==> src/rtl/enc_4to2.sv <==
// Registered 4-to-2 priority encoder (a > b > c > d) with valid/err flags
// and a saturating count of multi-hot samples.
module enc_4to2 #(
    parameter int CNT_W = 8
) (
    input  logic             clk,
    input  logic             rst_n,
    input  logic             a,
    input  logic             b,
    input  logic             c,
    input  logic             d,
    output logic             e1,
    output logic             e0,
    output logic             valid,
    output logic             err,
    output logic [CNT_W-1:0] err_cnt
);

    logic [2:0] ones;
    logic       any_hi;
    logic       multi_hi;
    logic [1:0] code_nxt;

    always_comb begin
        ones     = 3'(a) + 3'(b) + 3'(c) + 3'(d);
        any_hi   = (ones != 3'd0);
        multi_hi = (ones > 3'd1);
        // All-low keeps the previously registered code
        code_nxt = {e1, e0};
        if (a)
            code_nxt = 2'b11;
        else if (b)
            code_nxt = 2'b10;
        else if (c)
            code_nxt = 2'b01;
        else if (d)
            code_nxt = 2'b00;
    end

    always_ff @(posedge clk or negedge rst_n) begin
        if (!rst_n) begin
            e1      <= 1'b0;
            e0      <= 1'b0;
            valid   <= 1'b0;
            err     <= 1'b0;
            err_cnt <= '0;
        end else begin
            {e1, e0} <= code_nxt;
            valid    <= any_hi;
            err      <= multi_hi;
            if (multi_hi && (err_cnt != {CNT_W{1'b1}}))
                err_cnt <= err_cnt + CNT_W'(1);
        end
    end

endmodule

==> config.mk <==
export PLATFORM = ihp-sg13g2
export DESIGN_NAME = enc_4to2
export DESIGN_NICKNAME = d
export VERILOG_FILES = /design/src/rtl/enc_4to2.sv
export SDC_FILE = /design/constraint.sdc
export NUM_CORES = 1
export LEC_CHECK = 0
export BUFFER_PORTS_ARGS = -buffer_cell sg13g2_buf_4
export CAP_MARGIN = 20
export CORE_AREA = 18 18 81 84
export DETAILED_ROUTE_END_ITERATION = 10
export DIE_AREA = 0 0 99 102
export GPL_ROUTABILITY_DRIVEN = 0
export GPL_TIMING_DRIVEN = 0
export PLACE_DENSITY = 0.59
export SYNTH_ARGS = -nofsm -noshare
export SYNTH_HDL_FRONTEND = slang
export SYNTH_SLANG_ARGS = --single-unit
==> constraint.sdc <==
create_clock -name clk -period 0.8 [get_ports clk]
set_input_delay 0.16 -clock clk [delete_from_list [all_inputs] [get_ports clk]]
set_output_delay 0.16 -clock clk [all_outputs]
set_load 0.005 [all_outputs]
==> out/qor.csv, run 1 <==
stage;metric;value;unit
logic_synthesis;ys_ff_latch;12;
placed_design;io_buffers;17;
logic_synthesis;synthSimpleGateAreaFrac;0.252;
global_routing;grtUsagemetal2;0.0799;
timing;fin_ws;-27.7;ps
clock_tree;path_clk_slew;70;ps
timing;slew_headroom;0.907;
setup_path;startpoint_type;flip-flop;
clock_tree;insertion_delay;170;ps
setup_path;crit_path_max_incr_delay;210;ps
timing;min_period;828;ps
clock_tree;cts.sinks;12;
power_and_ir_drop;leakagePower;162;nW
drt;wl_metal4;17;um
power_and_ir_drop;p_seq_frac;0.531;
global_routing;antenna_found_initial;0;
die;fp.dieH;102;um
die;rows;17;
timing;drv_fanout;0;
final_layout;nets;102;
power_and_ir_drop;swShare;0.221;
clock_tree;cts-root-buf;buf_2;
drt;vias;490;
power_and_ir_drop;powerDensity;1300;nW/um^2
die;core-area;4010;um^2
clock_tree;clockBufferDepth;2;
power_and_ir_drop;combPwrFrac;0.372;
die;die_x;99;um
global_routing;track_usage;0.0300;
timing;fin_worst_skew;3.40;ps
global_routing;use_metal4;0;
timing;fmax;1210;MHz
global_routing;grt_pass1_wl;3230;um
drt;route.metal3.wl;870;um
power_and_ir_drop;power;2.15;mW
global_routing;grt_pass1_vias;481;
power_and_ir_drop;p_sw;0.474;mW
timing;setup_viol;3;
placed_design;hpwl;1350;um
logic_synthesis;synth_compound_area_frac;0.0585;
logic_synthesis;yosys.cell_types.count;19;
timing;finalMaxSlewViolations;0;
setup_path;slowest_stage;dfrbpq_2;
logic_synthesis;synthCells;55;
job;max_cap_viol_count;0;
status;violations;negative setup slack;
power_and_ir_drop;p_clk_frac;0.096;
clock_tree;cts_tree;done;
timing;worst_pin_slew;234;ps
setup_path;crit_path_max_fanout;3;
logic_synthesis;netlist_area;1020;um^2
logic_synthesis;seq_area_frac_synth;0.574;
drt;dr.pass1.iters;4;
die;initial_utilization;0.255;
clock_tree;cts_max_level;1;
logic_synthesis;synth_comb_area_leader;simple AND/OR/NAND/NOR gates;
setup_path;crit_required;860;ps
logic_synthesis;synth_mux_area_frac;0.0709;
final_layout;diodes;0;
drt;ant_nets;0;
timing;min_period_over_period;1.03;
final_layout;area_growth;61.2;%
status;status;finished with violations;
global_routing;use_metal3;0.0438;
final_layout;n_fill_cell;245;
setup_path;end_kind;flip-flop;
setup_path;path_cells;and4_1, and3_1, nand2_2, mux2_1;
global_routing;grt_max_degree;9;
drt;drt-metal2-wl;1210;um
final_layout;drive_gt1_frac;0.453;
logic_synthesis;ys_warn_count;1;
logic_synthesis;syn_avg_cell_area;18.6;um^2
hold_path;hp-class;input pin to flip-flop;
power_and_ir_drop;p_int;1.67;mW
logic_synthesis;syn_nets;61;
logic_synthesis;synth_xor_area_frac;0.0142;
global_routing;grt_overflow;0;
power_and_ir_drop;ir_worst_vdd;6.93;mV
drt;vias_per_cell;5.16;
die;dieArea;10100;um^2
die;well_tap_count;0;
drt;detail_route.wl_per_cell;22.1;um
setup_path;crit_type;flip-flop to flip-flop;
drt;first_iter_violations;50;
die;num_io_pins;18;
final_layout;fin_util;0.411;
global_routing;global_route.peak_usage_layer;Metal2;
drt;drc;0;
drt;wirelength;2100;um
timing;rsz0062_at_grt;true;
clock_tree;numCtsBuffers;3;
setup_path;arrival;890;ps
timing;hold_viol_final;0;
sequential cells by signal (all words and copies together), names as in the netlist:
| name | flops |
|---|---|
| err_cnt | 8 |
| e0 | 1 |
| e1 | 1 |
| err | 1 |
| valid | 1 |
path summary, 6_finish.rpt:
| kind | start | end | slack [ps] | depth (start not counted) |
|---|---|---|---|---|
| max | err_cnt[3] | err_cnt[6] | -30 | 4 |
| min | b | e1 | 160 | 3 |
| max reg2reg | err_cnt[3] | err_cnt[6] | -30 | 4 |
| min reg2reg | e1 | e1 | 320 | 2 |
| max in group asynchronous | rst_n | err_cnt[2] | 350 | 2 |
| min in group asynchronous | rst_n | err_cnt[7] | 310 | 2 |
metal layers:
metal | vias up | part of all wire
Metal1 | 282 | -
Metal2 | 204 | 0.58
Metal3 | 4 | 0.41
Metal4 | 0 | 0.0081
Metal5 | - | 0
cells in the final DEF (no fill, tap or decap):
| master | instances |
|---|---|
| buf_4 | 15 |
| buf_1 | 12 |
| dfrbpq_2 | 8 |
| buf_2 | 7 |
| nand3_1 | 5 |
| nand2_1 | 4 |
| mux2_1 | 4 |
| dfrbpq_1 | 4 |
| buf_8 | 4 |
| nand4_1 | 3 |
| nand2b_1 | 3 |
| a21oi_1 | 3 |
| buf_16 | 3 |
| nor2_2 | 2 |
| nand2_2 | 2 |
| or2_1 | 2 |
| and3_1 | 2 |
| inv_1 | 2 |
| o21ai_1 | 2 |
| inv_8 | 1 |
| nor3_1 | 1 |
| a221oi_1 | 1 |
| or2_2 | 1 |
| and2_1 | 1 |
| and4_1 | 1 |
| nor2_1 | 1 |
| xnor2_1 | 1 |
synthesized netlist by cell type:
master	instances	area (um^2)
a21oi_1	3	27.2
a221oi_1	1	14.5
and2_1	1	9.07
and3_1	2	25.4
and4_1	1	14.5
buf_4	1	14.5
dfrbpq_1	12	588
inv_1	3	16.3
mux2_1	4	72.6
nand2_1	6	43.5
nand2b_1	3	27.2
nand3_1	5	45.4
nand4_1	3	32.7
nor2_1	3	21.8
nor3_1	1	9.07
o21ai_1	2	18.1
or2_1	2	18.1
or2_2	1	10.9
xnor2_1	1	14.5
what timing repair did:
item                       4_1_cts  5_1_grt
resized for setup               16       13
pin swaps                        5        8
hold buffers                     0        0
setup buffers                   14        3
setup endpoints to repair        8        9
stage by stage:
stage	hold WS, ps	setup WS, ps	setup TNS (ps)	cell area (um^2)	instances
2_1_floorplan	257	-31.6	-64.5	1030	55
3_3_place_gp	291	-163	-899	1280	72
3_5_place_dp	300	-320	-1970	1300	75
4_1_cts	160	-2.87	-2.87	1520	93
5_1_grt	150	-72.2	-348	1650	95
6_report	163	-27.7	-37.9	1650	95
layout make-up:
class | count | area (um^2) | share of cell area
Sequential cell | 12 | 602 | 0.365
Timing Repair Buffer | 36 | 550 | 0.333
Multi-Input combinational cell | 39 | 419 | 0.254
Clock buffer | 4 | 34.5 | 0.0209
Inverter | 3 | 29.0 | 0.0176
Buffer | 1 | 14.5 | 0.00880
worst max-delay path: cells and delay by family, from the launching register on:
family	cells	cell delay (ps)
and+or+nand+nor	3	390
DFF	1	210
muxes	1	130
power groups by stage:
| stage | clock, mW | sequential (mW) | combinational (mW) |
|---|---|---|---|
| finish | 0.206 | 1.14 | 0.800 |
| detailed placement | 0 | 1.22 | 0.439 |
| CTS | 0.214 | 1.12 | 0.663 |
| global route | 0.237 | 1.15 | 0.878 |
| global placement | 0 | 1.21 | 0.432 |
| floorplan | 0 | 1.18 | 0.182 |
kinds of logic (layout without fill, tap and decap cells):
family	count (synthesis)	count (layout)
muxes	4	4
AOI/OAI and AO/OA	6	6
DFF	12	12
buffers and inverters	4	44
and+or+nand+nor	28	28
xor gates and xnor gates	1	1
Power figures use the tool's default switching activity.
==> run 2, diff against run 1 <==
ABC_AREA = 1   (was default)
PLACE_DENSITY = 0.61   (was 0.59)
==> out/qor.csv, run 2 <==
stage;metric;value;unit;change
final_layout;layout_commonest_cell;nand2_1;;
logic_synthesis;syn_avg_cell_area;14.5;um^2;-22%
timing;setup_viol;8;;+5
power_and_ir_drop;p_seq_frac;0.584;;+0.053
die;die_x;99;um;unchanged
final_layout;regArea;597;um^2;-0.90%
power_and_ir_drop;leakagePower;162;nW;-0.26%
clock_tree;cts-root-buf;buf_2;;
logic_synthesis;synthCells;77;;+40%
power_and_ir_drop;ir_worst_vdd;7.03;mV;+1.5%
die;dieArea;10100;um^2;unchanged
logic_synthesis;ys_top_cells_by_area;dfrbpq_1, nand2_1, nand3_1;;
timing;finalMaxSlewViolations;0;;unchanged
job;max_cap_viol_count;0;;unchanged
drt;first_iter_violations;63;;+26%
timing;worst_pin_slew;250;ps;+16.1 ps
setup_path;crit_path_max_fanout;6;;+3
final_layout;drive_gt1_frac;0.306;;-0.146
clock_tree;numCtsBuffers;3;;unchanged
clock_tree;cts_tree;done;;
setup_path;crit_type;flip-flop to flip-flop;;
logic_synthesis;synth_common_cells;nand2_1, dfrbpq_1, inv_1;;
final_layout;area_growth;37.0;%;
clock_tree;cts.sinks;12;;unchanged
drt;drc;0;;unchanged
global_routing;grt_pass1_vias;584;;+21%
power_and_ir_drop;powerDensity;1240;nW/um^2;-4.6%
die;rows;17;;unchanged
placed_design;hpwl;1620;um;+19%
global_routing;grt_pass1_wl;3770;um;+17%
clock_tree;insertion_delay;170;ps;about the same
setup_path;cp_top_family;simple AND/OR/NAND/NOR gates;;
logic_synthesis;ys_warn_count;1;;unchanged
hold_path;hp-class;input pin to flip-flop;;
die;num_io_pins;18;;unchanged
clock_tree;clockBufferDepth;2;;unchanged
logic_synthesis;ys_ff_latch;12;;unchanged
drt;wirelength;2390;um;+14%
setup_path;startpoint_type;flip-flop;;
global_routing;track_usage;0.0355;;+0.00542
final_layout;n_fill_cell;264;;+7.8%
setup_path;worst-path-buf-inv;1;;+1
final_layout;diodes;0;;unchanged
timing;fin_ws;-109;ps;-81.6 ps
timing;rsz0062_at_grt;true;;
setup_path;slowest_stage;dfrbpq_2;;
setup_path;cp.depth;6;;+2
global_routing;grt_max_degree;9;;unchanged
timing;fmax;1100;MHz;-9.0%
final_layout;multi_input_area;477;um^2;+14%
logic_synthesis;yosysMostFrequentCell;nand2_1;;
setup_path;path_cells;nand2_2, nor3_2, nand4_1, buf_4, nand3_1, nand2_1;;
timing;fin_worst_skew;1.17;ps;-2.23 ps
timing;min_period_over_period;1.14;;+0.102
timing;min_period;909;ps;+81.6 ps
placed_design;placed_area;1390;um^2;+6.8%
timing;fin_hold_ws;166;ps;+3.62 ps
die;well_tap_count;0;;unchanged
status;violations;negative setup slack;;
final_layout;largest_reg_flops;8;;unchanged
final_layout;mostFrequentLayoutCells;nand2_1, buf_4, inv_1, buf_1, nand3_1;;
status;status;finished with violations;;
setup_path;crit_path_max_incr_delay;220;ps;about the same
logic_synthesis;ys.flop_type;dfrbpq_1;;
clock_tree;cts_max_level;1;;unchanged
timing;hold_viol_final;0;;unchanged
drt;vias_per_cell;5.22;;+1.1%
global_routing;grt_overflow;0;;unchanged
drt;detail_route.wl_per_cell;21.5;um;-2.5%
drt;ant_nets;0;;unchanged
power_and_ir_drop;p_sw;0.492;mW;+3.7%
setup_path;end_kind;flip-flop;;
timing;drv_fanout;0;;unchanged
setup_path;crit_required;870;ps;about the same
logic_synthesis;yosysTopAreaCellShare;0.525;;-0.0493
drt;vias;579;;+18%
power_and_ir_drop;p_int;1.41;mW;-16%
die;initial_utilization;0.279;;+0.0240
die;fp.dieH;102;um;unchanged
timing;slew_headroom;0.900;;-0.00643
final_layout;top_register;err_cnt;;
logic_synthesis;syn_nets;83;;+36%
global_routing;antenna_found_initial;0;;unchanged
power_and_ir_drop;combPwrFrac;0.298;;-0.074
die;core-area;4010;um^2;unchanged
logic_synthesis;seq_area_frac_synth;0.525;;-0.0493
final_layout;nets;118;;+16%
clock_tree;path_clk_slew;80;ps;about the same
logic_synthesis;synth_largest_area_cell;dfrbpq_1;;
power_and_ir_drop;swShare;0.258;;+0.0373
placed_design;io_buffers;17;;unchanged
hold_path;hold_path_depth;3;;unchanged
power_and_ir_drop;power;1.91;mW;-11%
logic_synthesis;yosys.cell_types.count;17;;-2
final_layout;fin_area;1530;um^2;-7.0%
final_layout;fin_util;0.382;;-0.0290
drt;dr.pass1.iters;4;;unchanged
setup_path;arrival;980;ps;+90 ps
power_and_ir_drop;p_clk_frac;0.118;;+0.022
setup_path;worst-r2r-cell-count;6;;+2
logic_synthesis;netlist_area;1120;um^2;+9.4%
-- run 2: cell count changes after synthesis, moves of 2 or more --
cell,change
nand3_1,+6
nand2_2,+2
a21oi_1,-2
mux2_1,-4
and3_1,-2
nand4_1,-2
inv_1,+9
nand2_1,+15
-- run 2: path summary, 6_finish.rpt --
| path | endpoint | start | slack (ps) |
|---|---|---|---|
| max | err_cnt[5] | err_cnt[0] | -110 |
| min reg2reg | e0 | e0 | 320 |
| min | e0 | a | 170 |
| max in group asynchronous | e0 | rst_n | 340 |
| min in group asynchronous | valid | rst_n | 310 |
| max reg2reg | err_cnt[5] | err_cnt[0] | -110 |
-- run 2: tightest hold or removal path, cell delays in order --
cell	delay, ps
buf_4	60
a21oi_1	50
o21ai_1	40
-- run 2: through the flow --
stage / setup slack (ps) / cells / TNS, ps
2_1_floorplan: -194 / 77 / -1210
3_3_place_gp: -412 / 94 / -2710
3_5_place_dp: -432 / 97 / -3020
4_1_cts: -105 / 109 / -650
5_1_grt: -208 / 111 / -1410
6_report: -109 / 111 / -789
-- run 2: cell type report --
cell class | instances | area share
multi-input cells | 52 | 0.311
inverters | 12 | 0.0426
clock buffers | 4 | 0.0225
flip-flops and latches | 12 | 0.389
plain buffers | 1 | 0.00473
repair buffers | 30 | 0.230
-- run 2: cell families (layout without fill, tap and decap cells) --
logic type      after synthesis  after routing  synth area share
simple gates                 46             46             0.347
buf+inv                      13             47            0.0648
flops                        12             12             0.525
compound gates                3              3            0.0243
xor+xnor                      3              3            0.0389
-- run 2: routing by layer --
layer	vias to the layer above	routed length (um)	GRT usage
Metal5	-	0	0
Metal4	0	85	0
Metal3	16	944	0.0472
Metal2	245	1360	0.100
Metal1	318	-	-
-- run 2: power groups by stage --
stage	sequential (mW)	clock, mW	combinational, mW
after global routing	1.14	0.250	0.633
after CTS	1.11	0.226	0.557
after detailed placement	1.14	0	0.471
after floorplan	1.12	0	0.234
final	1.11	0.225	0.568
after global placement	1.14	0	0.455
-- run 2: repair_timing --
action,4_1_cts,5_1_grt
resized for setup,6,2
endpoints found under the setup margin,8,9
pin swaps,6,3
hold buffers,0,0
setup buffers,8,2
==> run 3, diff against run 2 <==
PLACE_DENSITY = 0.59   (was 0.61)
clock period = 1 ns   (was 0.8 ns; I/O delays follow)
==> out/qor.csv, run 3 (synthesized netlist as in run 2, its figures left out) <==
stage;metric;value;unit;change
status;status;finished clean;;
setup_path;crit_required;1050;ps;+180 ps
timing;fin_ws;65.5;ps;+175 ps
drt;route.metal3.wl;857;um;-9.2%
power_and_ir_drop;ir_worst_vdd;9.91;mV;+41%
clock_tree;numCtsBuffers;3;;unchanged
power_and_ir_drop;p_int;1.12;mW;-21%
timing;min_period;934;ps;+25.1 ps
clock_tree;insertion_delay;170;ps;about the same
setup_path;arrival;980;ps;about the same
setup_path;end_kind;flip-flop;;
timing;setup_viol;0;;-8
drt;wirelength;2060;um;-14%
final_layout;top_register;err_cnt;;
power_and_ir_drop;power;1.49;mW;-22%
final_layout;layout_commonest_cell;nand2_1;;
setup_path;crit_type;flip-flop to flip-flop;;
placed_design;io_buffers;17;;unchanged
drt;ant_nets;0;;unchanged
placed_design;dpl_worst_slack;-204;ps;+227 ps
drt;drt-metal2-wl;1200;um;-12%
die;core-area;4010;um^2;unchanged
clock_tree;cts-root-buf;buf_2;;
drt;vias_per_cell;4.92;;-5.7%
global_routing;antenna_found_initial;0;;unchanged
final_layout;mostFrequentLayoutCells;nand2_1, buf_4, inv_1;;
final_layout;drive_gt1_frac;0.275;;-0.0311
global_routing;grt_pass1_vias;571;;-2.2%
drt;dr.pass1.iters;4;;unchanged
final_layout;n_fill_cell;275;;+4.2%
final_layout;nets;117;;-0.85%
drt;first_iter_violations;24;;-62%
job;max_cap_viol_count;0;;unchanged
drt;top_layer;Metal4;;
clock_tree;cts.sinks;12;;unchanged
timing;fmax;1070;MHz;-2.7%
timing;worst_pin_slew;231;ps;-18.6 ps
timing;hold_viol_final;0;;unchanged
global_routing;grt_max_degree;9;;unchanged
power_and_ir_drop;combPwrFrac;0.308;;+0.010
final_layout;largest_reg_flops;8;;unchanged
timing;drv_fanout;0;;unchanged
drt;detail_route.wl_per_cell;18.9;um;-12%
drt;drc;0;;unchanged
die;well_tap_count;0;;unchanged
die;die_x;99;um;unchanged
die;fp.dieH;102;um;unchanged
global_routing;grt_overflow;0;;unchanged
final_layout;diodes;0;;unchanged
die;dieArea;10100;um^2;unchanged
timing;rsz0062_at_grt;true;;
clock_tree;clockBufferDepth;2;;unchanged
power_and_ir_drop;p_clk_frac;0.103;;-0.015
die;rows;17;;unchanged
die;initial_utilization;0.279;;unchanged
timing;fin_worst_skew;8.02;ps;+6.84 ps
timing;min_period_over_period;0.934;;-0.202
clock_tree;holdBufCountCts;0;;unchanged
drt;wl_metal4;6;um;-93%
timing;finalMaxSlewViolations;0;;unchanged
hold_path;hp-class;input pin to flip-flop;;
power_and_ir_drop;powerDensity;994;nW/um^2;-20%
final_layout;area_growth;34.4;%;
drt;vias;536;;-7.4%
power_and_ir_drop;p_seq_frac;0.589;;+0.005
setup_path;startpoint_type;flip-flop;;
global_routing;grt_pass1_wl;3440;um;-8.8%
timing;slew_headroom;0.908;;+0.00742
setup_path;crit_path_max_fanout;6;;unchanged
die;num_io_pins;18;;unchanged
clock_tree;cts_tree;done;;
global_routing;track_usage;0.0312;;-0.00428
power_and_ir_drop;swShare;0.249;;-0.00942
power_and_ir_drop;leakagePower;162;nW;about the same
clock_tree;cts_max_level;1;;unchanged
placed_design;hpwl;1610;um;-0.71%
clock_tree;path_clk_slew;70;ps;about the same
power_and_ir_drop;p_sw;0.371;mW;-24%
[run 3: cell types whose count changed in the layout (fill, tap and decap cells not counted)]
| cell | before | now |
|---|---|---|
| nor3_2 | 3 | 2 |
| buf_2 | 5 | 4 |
| nand2_2 | 3 | 2 |
| dfrbpq_1 | 7 | 8 |
| dfrbpq_2 | 5 | 4 |
| nor3_1 | 0 | 1 |
| nand2_1 | 20 | 21 |
| buf_1 | 12 | 11 |
[run 3: worst paths after layout]
kind	start	endpoint	slack, ps	depth (start not counted)
setup / recovery	err_cnt[3]	err_cnt[2]	70	6
hold / removal	a	e0	220	3
setup reg to reg	err_cnt[3]	err_cnt[2]	70	6
hold reg to reg	e0	e0	310	2
max in group asynchronous	rst_n	e1	500	2
min in group asynchronous	rst_n	err_cnt[5]	360	2
[run 3: final cells by class]
type | instances | area (um^2) | share of cell area
sequential | 12 | 595 | 0.396
buffer | 1 | 7.26 | 0.00483
timing repair buffer | 29 | 343 | 0.228
inverter | 12 | 65.3 | 0.0434
multi-input combinational | 52 | 466 | 0.310
clock buffer | 3 | 27.2 | 0.0181
[run 3: power by group through the flow]
stage | registers [mW] | clock network [mW] | logic [mW]
5_1_grt | 0.896 | 0.168 | 0.513
3_3_place_gp | 0.903 | 0 | 0.366
2_1_floorplan | 0.886 | 0 | 0.186
6_report | 0.880 | 0.153 | 0.461
4_1_cts | 0.909 | 0.156 | 0.382
3_5_place_dp | 0.906 | 0 | 0.378
[run 3: stage by stage]
step | utilization | cells | TNS, ps | cell area (um^2) | hold WS, ps
3_3_place_gp | 0.341 | 94 | -1350 | 1370 | 295
4_1_cts | 0.360 | 102 | 0 | 1440 | 221
3_5_place_dp | 0.346 | 97 | -1350 | 1390 | 297
6_report | 0.375 | 109 | 0 | 1500 | 220
5_1_grt | 0.375 | 109 | -31.9 | 1500 | 236
2_1_floorplan | - | 77 | 0 | 1120 | 284
[run 3: metal layers]
layer   GRT usage  vias up
Metal3     0.0461        2
Metal1          -      317
Metal5          0        -
Metal2     0.0823      217
Metal4          0        0
[run 3: critical path: stages (launching register included)]
cell	delay, ps
dfrbpq_2	210
inv_1	60
nor3_2	120
nand4_1	190
buf_4	150
nand3_1	40
nand2_1	60
[run 3: what timing repair did]
| action | CTS | global route |
|---|---|---|
| pin swaps | 2 | 2 |
| resized for setup | 4 | 2 |
| setup buffers | 2 | 7 |
| setup endpoints to repair | 7 | 8 |
